===== src/rtl/divide_unit.sv =====
// rtl/divide_unit.sv - RV32M DIV/DIVU/REM/REMU restoring divider, one quotient bit per cycle.
// Optional macro DIVIDE_UNIT_EARLY_EXIT_EN: finish divide-by-zero and signed overflow at accept.
module divide_unit (
    input  logic        clk,
    input  logic        reset_n,
    input  logic        in_valid,
    output logic        in_ready,
    input  logic [1:0]  op,
    input  logic [31:0] a,
    input  logic [31:0] b,
    output logic        r_valid,
    input  logic        r_ready,
    output logic [31:0] r
);

    typedef enum logic [1:0] {
        IDLE = 2'd0,
        RUN  = 2'd1,
        DONE = 2'd2
    } state_t;

    state_t      state;
    state_t      state_nx;

    logic        sel_rem;
    logic        q_neg;
    logic        r_neg;
    logic [4:0]  cnt;
    logic [31:0] dq;
    logic [31:0] rem;
    logic [31:0] dvs;

    logic        is_signed;
    logic        a_neg;
    logic        b_neg;
    logic [31:0] a_mag;
    logic [31:0] b_mag;
    logic        div_zero;
    logic        ovf;
    logic        early;

    logic [32:0] rem_sh;
    logic [32:0] diff;
    logic        q_bit;
    logic [31:0] q_res;
    logic [31:0] r_res;

    always_comb begin
        is_signed = ~op[0];
        a_neg     = is_signed & a[31];
        b_neg     = is_signed & b[31];
        a_mag     = a_neg ? (32'd0 - a) : a;
        b_mag     = b_neg ? (32'd0 - b) : b;
        div_zero  = (b == 32'd0);
        ovf       = is_signed && (a == 32'h8000_0000) && (b == 32'hFFFF_FFFF);
`ifdef DIVIDE_UNIT_EARLY_EXIT_EN
        early     = div_zero | ovf;
`else
        early     = 1'b0;
`endif
    end

    // Trial subtraction on the 33-bit shifted partial remainder; borrow means restore.
    always_comb begin
        rem_sh = {rem, dq[31]};
        diff   = rem_sh - {1'b0, dvs};
        q_bit  = ~diff[32];
    end

    always_ff @(posedge clk or negedge reset_n) begin
        if (!reset_n) begin
            state <= IDLE;
        end else begin
            state <= state_nx;
        end
    end

    always_comb begin
        state_nx = state;
        case (state)
            IDLE: begin
                if (in_valid) begin
                    state_nx = early ? DONE : RUN;
                end
            end
            RUN: begin
                if (cnt == 5'd31) begin
                    state_nx = DONE;
                end
            end
            DONE: begin
                if (r_ready) begin
                    state_nx = IDLE;
                end
            end
            default: state_nx = IDLE;
        endcase
    end

    always_ff @(posedge clk or negedge reset_n) begin
        if (!reset_n) begin
            sel_rem <= 1'b0;
            q_neg   <= 1'b0;
            r_neg   <= 1'b0;
            cnt     <= 5'd0;
            dq      <= 32'd0;
            rem     <= 32'd0;
            dvs     <= 32'd0;
        end else begin
            case (state)
                IDLE: begin
                    if (in_valid) begin
                        sel_rem <= op[1];
                        // A zero divisor yields an all-ones magnitude that must stay unsigned.
                        q_neg   <= (a_neg ^ b_neg) & ~div_zero;
                        r_neg   <= a_neg;
                        cnt     <= 5'd0;
                        dvs     <= b_mag;
                        dq      <= a_mag;
                        rem     <= 32'd0;
`ifdef DIVIDE_UNIT_EARLY_EXIT_EN
                        if (div_zero) begin
                            dq  <= 32'hFFFF_FFFF;
                            rem <= a_mag;
                        end
`endif
                    end
                end
                RUN: begin
                    dq  <= {dq[30:0], q_bit};
                    rem <= q_bit ? diff[31:0] : rem_sh[31:0];
                    cnt <= cnt + 5'd1;
                end
                default: begin
                end
            endcase
        end
    end

    always_comb begin
        q_res    = q_neg ? (32'd0 - dq) : dq;
        r_res    = r_neg ? (32'd0 - rem) : rem;
        in_ready = (state == IDLE);
        r_valid  = (state == DONE);
        r        = r_valid ? (sel_rem ? r_res : q_res) : 32'd0;
    end

endmodule


===== config.mk =====
export PLATFORM = ihp-sg13g2
export DESIGN_NAME = divide_unit
export DESIGN_NICKNAME = d
export VERILOG_FILES = /design/src/rtl/divide_unit.sv
export SDC_FILE = /design/constraint.sdc
export NUM_CORES = 1
export LEC_CHECK = 0
export BUFFER_PORTS_ARGS = -buffer_cell sg13g2_buf_4
export CAP_MARGIN = 20
export CORE_ASPECT_RATIO = 2
export CORE_MARGIN = 20
export CORE_UTILIZATION = 45
export CTS_CLUSTER_DIAMETER = 30
export DETAILED_ROUTE_END_ITERATION = 16
export PLACE_DENSITY = 0.66
export SLEW_MARGIN = 20
export SYNTH_ARGS = -nofsm -noshare
export SYNTH_HDL_FRONTEND = slang
export SYNTH_SLANG_ARGS = --single-unit

===== constraint.sdc =====
create_clock -name clk -period 2.38 [get_ports clk]
set_input_delay 0.476 -clock clk [delete_from_list [all_inputs] [get_ports clk]]
set_output_delay 0.476 -clock clk [all_outputs]
set_load 0.02 [all_outputs]

[Word level (Yosys, flattened, before mapping)]
Index checks and enable logic that the tools add are counted.
Word-level totals
  RAM bits: 0
  bits in latches: 0
  output and inout port bits: 34
  input port bits: 70
  memories kept: 0
  register bits: 106
  memory bits (read-only): 0
Operators by class
  bitwise logic cells: 7
  equal/unequal tests: 6
  multipliers: 0
  add/sub/neg operators: 6
  order comparisons: 0
  shift-type cells: 0
  reductions and logical operators: 6
  muxes and demuxes: 17
  divide/modulo/power cells: 0
Operators with widths (count)
  two-way mux 32 bit: 9
  case mux 32 bit (2 select lines): 2
  subtractor 1 x 32 -> 32 bit (first input constant): 4
  subtractor 33 x 32 -> 33 bit: 1
  zero test 32 bit: 1
  case mux 5 bit (2 select lines): 1
  two-way mux 2 bit: 3
  case mux 2 bit (3 select lines): 1
  adder 5 x 1 -> 5 bit (second input constant): 1
  == test 5 bit (second input constant): 1
  two-way mux 5 bit: 1
  inequality test 2 bit (second input constant): 2
  AND reduction 2 bit: 2
  bitwise AND 1 bit: 3
  inverter 1 bit: 3
  AND reduction 3 bit: 1
  == test 2 x 1 -> 1 bit (second input constant): 1
  == test 2 bit (second input constant): 1
  zero test 2 bit: 1
  inequality test 2 x 1 -> 1 bit (second input constant): 1
  nonzero test 2 bit: 1
  bitwise XOR 1 bit: 1

[Longest topological paths before layout]
Gate-level depths: netlist of the first run.
  word-level depth: 5
  gate-level depth with buffers: 16

[Worst setup path before layout of the first run]
OpenSTA, ideal clock, no wires.
  path kind: register -> output
  start point: register rem[3]
  end point: output r[31]
  cell stages (with the launch flop): 16
  arrival time: 2.010 ns
  path slack: -0.106 ns
  cells stage by stage: dfrbpq_1 > buf_4 > or4_1 > nor4_2 > nand4_1 > buf_2 > nand3b_1 > nand2b_1 > or3_1 > buf_2 > or4_1 > buf_2 > nor4_1 > nor2b_1 > xnor2_1 > o21ai_1
Between the ends
  longest elaborated chain between the ends: 4
RTL lines
  start, declared: RTL line 30  | logic [31:0] rem;
  start signal, assigned: RTL line 131  | rem <= q_bit ? diff[31:0] : rem_sh[31:0];
  subtractor 1 x 32 -> 32 bit: RTL line 142  | r_res = r_neg ? (32'd0 - rem) : rem;
  two-way mux 32 bit: RTL line 142
  two-way mux 32 bit (2 in a row): RTL line 145  | r = r_valid ? (sel_rem ? r_res : q_res) : 32'd0;
  end, declared: RTL line 13  | output logic [31:0] r
No other way between the ends.

[Worst setup path after layout of the first run]
  start point: register rem[2]
  end point: output r[31]
Same word-level chain as after synthesis.

==> impl_metrics.yaml, run 1 <==
global_routing:
  grt_pass1_vias: 9991
  grt_antenna_before_repair: 0
  grt_max_degree: 17
  grt_remaining_overflow: 0
  grtUsageTotal_pct: 10.01
  grt_first_pass_wirelength_um: 66530
layout:
  final_cells: 1680
  diodes: 0
  drive_above_1_share_pct: 12.02
  area_growth_pct: 20.78
  nets: 1746
  fin_util_pct: 55.35
  stdcell_area_sq_um: 21410
  fillers: 2285
sta:
  setup_viol: 18
  max_freq_mhz: 350.6
  clock_skew_ns: 0.009584
  rsz0062_at_grt: "true"
  drv_slew: 0
  post-route-period-util_pct: 119.8
  hold_viol: 0
  fin_ws_ns: -0.4721
  worstMarginPinSlew_ns: 0.4948
  fanout_violations: 1
  maxSlewHeadroom_pct: 80.27
  period_needed_ns: 2.852
place:
  place_area_sq_um: 20220
  hpwl_um: 35300
  port_buffers: 103
  gp_congestion: 0.5404
  dp_cells: 1635
  preCtsSetupSlack_ns: -0.2551
yosys:
  ys_seq_area_share_pct: 29.30
  netlist_area_sq_um: 17720
  synth_top_area_share_pct: 29.30
  synth_ff_type: "dfrbpq_1"
  yosysMostFrequentCell: "o21ai_1"
  ys_types: 32
  yosys_warnings: 1
  synth_fp_nets: 1471
  syn_area_per_cell_sq_um: 12.65
  synthCells: 1401
  yosys-top-cells-count: "o21ai_1 (179), nand2_1 (169), buf_1 (108)"
  synth.area.top_cells: "dfrbpq_1 (29%), o21ai_1 (9.2%), xnor2_1 (8.1%)"
  yosysTopAreaCell: "dfrbpq_1"
  ys_ff_latch: 106
outcome:
  violations: "max-fanout violations, negative setup slack"
  outcome: "complete, but fails checks"
power:
  pwr-share-clk_pct: 11.6
  power_leakage_uw: 1.188
  p_int_uw: 8187
  switching_power_uw: 5191
  seq_power_share_pct: 32.3
  swShare_pct: 38.80
  pwr-share-comb_pct: 56.0
  powerDensity_nw_per_um2: 625.0
  ir_worst_vdd_mv: 14.38
clocking:
  cts.clk_slew.worst_paths_ns: 0.03
  cts_made_buffers: 17
  cts_hold_buf: 0
  cts_tree: "done"
  cts_max_level: 4
  cts_buffer_depth: 2
  clockRootBuffer: "buf_8"
  cts.sinks: 106
  clock_latency_ns: 0.31
critical_path:
  regToRegSetupSlack_ns: 0.10
  crit_required_ns: 1.90
  critical_path_class: "flip-flop to output port"
  r2r-end: "rem[27]"
  critPathLaunchType: "flip-flop"
  arrival_ns: 2.38
  crit_path_max_fanout: 4
  end_kind: "output port"
  reg2reg_from: "dvs[15]"
  reg2regPathDepth: 16
routing:
  route.vias.total: 10630
  dr.first_iter.drc_count: 592
  dr_wl_metal4_um: 2625
  drc: 0
  drt_pass1_iterations: 4
  metal3WireLength_um: 16500
  drt_wl_total_um: 43060
  wl_per_cell_um: 25.63
  wl_metal2_um: 23900
  vias_per_cell: 6.327
  postRouteAntennaNets: 0
die:
  die_x_um: 180.3
  start_util_pct: 45.83
  dieArea_sq_um: 57830
  tap_cells: 0
  rows: 73
  core-area_sq_um: 38680
  pin_count: 104
  die_h_um: 320.7
hold_path:
  hold_path_class: "flip-flop to flip-flop"
  min_to: "cnt[4]"
  min_from: "cnt[4]"
  min_path_cells: 1
job:
  cap_violations: 0
-- stage by stage --
stage / TNS (ns) / hold slack, ns / power, uW
2_1_floorplan: -0.1246 / 0.2696 / 9391
3_3_place_gp: -1.305 / 0.2811 / 11370
3_5_place_dp: -1.318 / 0.2914 / 11520
4_1_cts: -3.888 / 0.2993 / 13170
5_1_grt: -6.569 / 0.3011 / 14340
6_report: -4.034 / 0.2965 / 13380
-- sequential cells by signal, indices dropped and copies added, names as in the netlist --
name,flops
dq,32
dvs,32
r_neg,1
rem,32
q_neg,1
sel_rem,1
state,2
cnt,5
-- layout make-up --
cell class              instances  area (sq um)  share of cell area (%)
multi-input cells            1102         11190                   52.28
flip-flops and latches        106          5195                   24.26
repair buffers                389          3912                   18.27
clock buffers                  17         749.3                   3.500
inverters                      60         328.4                   1.534
clock inverters                 6         32.66                  0.1526
-- critical path: stages (launching register included) --
cell and delay (ns):
dfrbpq_1 0.19, or4_1 0.24, nor4_2 0.16, buf_1 0.10, nand4_1 0.10, buf_2 0.11, nand3b_1 0.13, nand2b_1 0.12
or3_1 0.15, or4_1 0.22, nor4_2 0.11, nor2b_1 0.06, xnor2_1 0.10, o21ai_1 0.13, buf_4 0.15
-- metal layers --
metal	vias to the layer above	track usage [%]	part of all wire (%)
Metal1	5424	-	-
Metal3	366	13.39	38
Metal4	2	0.5534	6.1
Metal2	4837	27.98	55
Metal5	-	0	0.067
-- timing repair --
item	CTS	global route
endpoints found under the hold margin	0	0
endpoints found under the setup margin	33	57
setup buffers	18	18
gates cloned	0	0
pin swaps	17	35
resized for setup	15	29
-- power by group through the flow --
stage / clock (uW) / sequential (uW) / combinational [uW]
after floorplan: 0 / 4030 / 5360
after global placement: 0 / 4320 / 7040
after detailed placement: 0 / 4340 / 7180
after CTS: 1590 / 4320 / 7270
after global routing: 1650 / 4420 / 8270
final: 1560 / 4330 / 7500
-- layout by cell type, fill, tap and decap left out, types with 15 or more instances in the layout --
master and count:
nand2b_1 62, or2_1 24, inv_1 65, a21oi_1 51
nand2_1 165, nor2_1 99, buf_16 17, nor2b_1 36
buf_4 104, o21ai_1 179, or4_1 39, buf_8 16
buf_1 241, a21o_1 15, xnor2_1 99, nand4_1 36
dfrbpq_1 105, nand3_1 79, nor3_1 28, a22oi_1 39
xor2_1 49, buf_2 28
-- how the worst max path moves through the flow --
stage / from / end / depth (start not counted)
5_1_grt: rem[2] / r[31] / 14
6_report: rem[2] / r[31] / 14
2_1_floorplan: rem[4] / r[31] / 15
3_3_place_gp: b[1] / dvs[31] / 16
3_5_place_dp: b[1] / dvs[31] / 16
4_1_cts: rem[4] / r[31] / 13
-- kinds of logic after synthesis --
group	count (synthesis)	synth area share [%]
compound gates	299	16.34
xor+xnor	148	12.12
buf+inv	193	8.251
flops	106	29.30
mux	4	0.4095
simple gates	651	33.58
No activity file was read; power rests on OpenSTA's default activity.
==> inputs of run 2 (changes only) <==
ABC_AREA = 1   (was unset)
==> run 2 against run 1 <==
Effect of this change: hold slack better by 0.011 ns; critical path depth up 26; flip-flop and latch count unchanged; combinational power up 13%; design area up 7.4%; utilization up 11 points; the run still ends with max-fanout violations, negative setup slack unresolved; critical endpoint is now r[16]; fmax down 24%; register-to-register slack worse by 1.3 ns.
==> impl_metrics.yaml, run 2 <==
outcome:
  outcome: "complete, but fails checks"
  violations: "max-fanout violations, negative setup slack"
layout:
  final_cells: 1919
  final_cell_mix: "buf_1 (513), o21ai_1 (157), nand3_1 (132)"
  nets: 1976
  diodes: 0
  drive_above_1_share_pct: 20.48
  largestRegisters: "dq (32), dvs (32), rem (32)"
  stdcell_area_sq_um: 23000
  area_growth_pct: 43.57
  final_common_cell: "buf_1"
  fillers: 1844
place:
  preCtsSetupSlack_ns: -1.262
  gp_congestion: 0.5233
  place_area_sq_um: 20100
  port_buffers: 103
  hpwl_um: 32270
  dp_cells: 1705
clocking:
  cts_buffer_depth: 2
  cts_max_level: 4
  clockRootBuffer: "buf_8"
  cts_hold_buf: 0
  clock_latency_ns: 0.31
  cts.clk_slew.worst_paths_ns: 0.03
  cts_made_buffers: 17
  cts.sinks: 106
  cts_tree: "done"
die:
  dieArea_sq_um: 53210
  tap_cells: 0
  die_x_um: 173.4
  die_h_um: 306.8
  core-area_sq_um: 34680
  rows: 69
  pin_count: 104
  start_util_pct: 46.19
routing:
  vias_per_cell: 5.737
  postRouteAntennaNets: 0
  drt_pass1_iterations: 4
  wl_per_cell_um: 22.38
  drc: 0
  drt_wl_total_um: 42950
  route.vias.total: 11010
  dr.first_iter.drc_count: 603
critical_path:
  critPathSlowestCell: "dfrbpq_2"
  critPathLaunchType: "flip-flop"
  crit_path_max_fanout: 2
  end_kind: "output port"
  arrival_ns: 3.30
  critical_path_class: "flip-flop to output port"
  cp_slowest_stage_delay_ns: 0.18
  cpMostUsedCell: "buf_1"
  crit_required_ns: 1.90
job:
  cap_violations: 0
yosys:
  yosys_warnings: 1
  synth_top_area_share_pct: 32.42
  ys_seq_area_share_pct: 32.42
  synth_ff_type: "dfrbpq_1"
  synth.area.top_cells: "dfrbpq_1 (32%), o21ai_1 (8.9%), nand3_1 (7.5%)"
  netlist_area_sq_um: 16020
  ys_types: 31
  syn_area_per_cell_sq_um: 12.24
  synth_fp_nets: 1379
  synthCells: 1309
  yosys-top-cells-count: "nand2_1 (157), o21ai_1 (157), nand3_1 (132)"
  yosysTopAreaCell: "dfrbpq_1"
  ys_ff_latch: 106
global_routing:
  grt_pass1_vias: 9939
  grt_first_pass_wirelength_um: 64460
  grt_max_degree: 17
  grt_antenna_before_repair: 0
  grt_remaining_overflow: 0
  grtUsageTotal_pct: 10.42
power:
  ir_worst_vdd_mv: 14.08
  swShare_pct: 39.35
  pwr-share-comb_pct: 58.5
  pwr-share-clk_pct: 11.2
  power_leakage_uw: 0.8868
  p_int_uw: 8772
  powerDensity_nw_per_um2: 628.9
  switching_power_uw: 5693
  seq_power_share_pct: 30.3
sta:
  post-route-period-util_pct: 158.7
  setup_viol: 75
  maxSlewHeadroom_pct: 87.26
  drv_slew: 0
  worstMarginPinSlew_ns: 0.3194
  rsz0062_at_grt: "true"
  fin_ws_ns: -1.396
  fanout_violations: 1
  period_needed_ns: 3.776
  max_freq_mhz: 264.8
  clock_skew_ns: 0.009035
  hold_viol: 0
hold_path:
  hold_path_class: "flip-flop to flip-flop"
## run 2: cell types whose count changed in the layout (fill, tap and decap cells not counted), moves of 26 or more
| cell | previous run | this run |
|---|---|---|
| inv_2 | 1 | 29 |
| a21oi_1 | 51 | 78 |
| nor2_2 | 3 | 50 |
| nor2b_1 | 36 | 10 |
| nand2b_1 | 62 | 18 |
| nand2_2 | 4 | 82 |
| inv_1 | 65 | 119 |
| xnor2_1 | 99 | 72 |
| nand2_1 | 165 | 111 |
| xor2_1 | 49 | 19 |
| a21oi_2 | 4 | 36 |
| nand3_1 | 79 | 132 |
| or4_1 | 39 | 0 |
| buf_1 | 241 | 513 |
## run 2: cell families after synthesis
logic type                synth area share [%]
buffers and inverters                    9.617
AOI/OAI and AO/OA                        19.18
and+or+nand+nor                          30.54
xor gates and xnor gates                 8.246
DFF                                      32.42
## run 2: cell type report
| type | instances | area [sq um] | share of cell area [%] |
|---|---|---|---|
| Clock buffer | 26 | 814.7 | 3.542 |
| Clock inverter | 6 | 32.66 | 0.1420 |
| Inverter | 151 | 952.6 | 4.142 |
| Multi-Input combinational cell | 972 | 9765 | 42.46 |
| Sequential cell | 106 | 5200 | 22.61 |
| Timing Repair Buffer | 658 | 6234 | 27.11 |
## run 2: layer usage
layer	up-vias	GRT usage (%)	wire length (um)
Metal5	-	0	13
Metal4	2	0.2816	3163
Metal3	494	13.74	15930
Metal2	4883	29.70	23840
Metal1	5631	-	-
## run 2: power groups by stage
stage / Combinational [uW] / Sequential, uW / Clock (uW)
6_report: 8460 / 4380 / 1620
5_1_grt: 9260 / 4450 / 1710
4_1_cts: 7600 / 4360 / 1640
3_5_place_dp: 7050 / 4370 / 0
3_3_place_gp: 6900 / 4350 / 0
2_1_floorplan: 4840 / 4100 / 0
## run 2: final timing paths
check / cells after the start / slack (ns) / start / end
setup / recovery: 40 / -1.40 / dq[1] / r[16]
hold / removal: 1 / 0.31 / cnt[2] / cnt[2]
setup reg to reg: 46 / -1.21 / rem[0] / rem[11]
hold reg to reg: 1 / 0.31 / cnt[2] / cnt[2]
max in group asynchronous: 4 / 1.32 / reset_n / cnt[1]
min in group asynchronous: 2 / 0.61 / reset_n / rem[24]
## run 2: critical path: cells and delay by family, from the launching register on
| family | cells | cell delay (ns) |
|---|---|---|
| AO/OA/AOI/OAI | 2 | 0.24 |
| buffers and inverters | 25 | 1.58 |
| flip-flops | 1 | 0.18 |
| AND/OR/NAND/NOR | 13 | 0.97 |
## run 2: timing repair
action,in CTS,in global routing
setup buffers,103,113
pin swaps,29,39
endpoints found under the setup margin,77,82
gates cloned,0,0
gates resized for setup,31,85
## run 2: per-stage QoR
step / util (%) / hold WS (ns) / total power (uW) / setup TNS, ns
floorplan: - / 0.2733 / 8939 / -29.20
CTS: 63.15 / 0.2842 / 13600 / -57.23
global route: 66.32 / 0.2855 / 15430 / -85.39
global placement: 57.96 / 0.2904 / 11250 / -56.46
finish: 66.32 / 0.3079 / 14470 / -63.77
detailed placement: 57.96 / 0.2962 / 11420 / -60.72
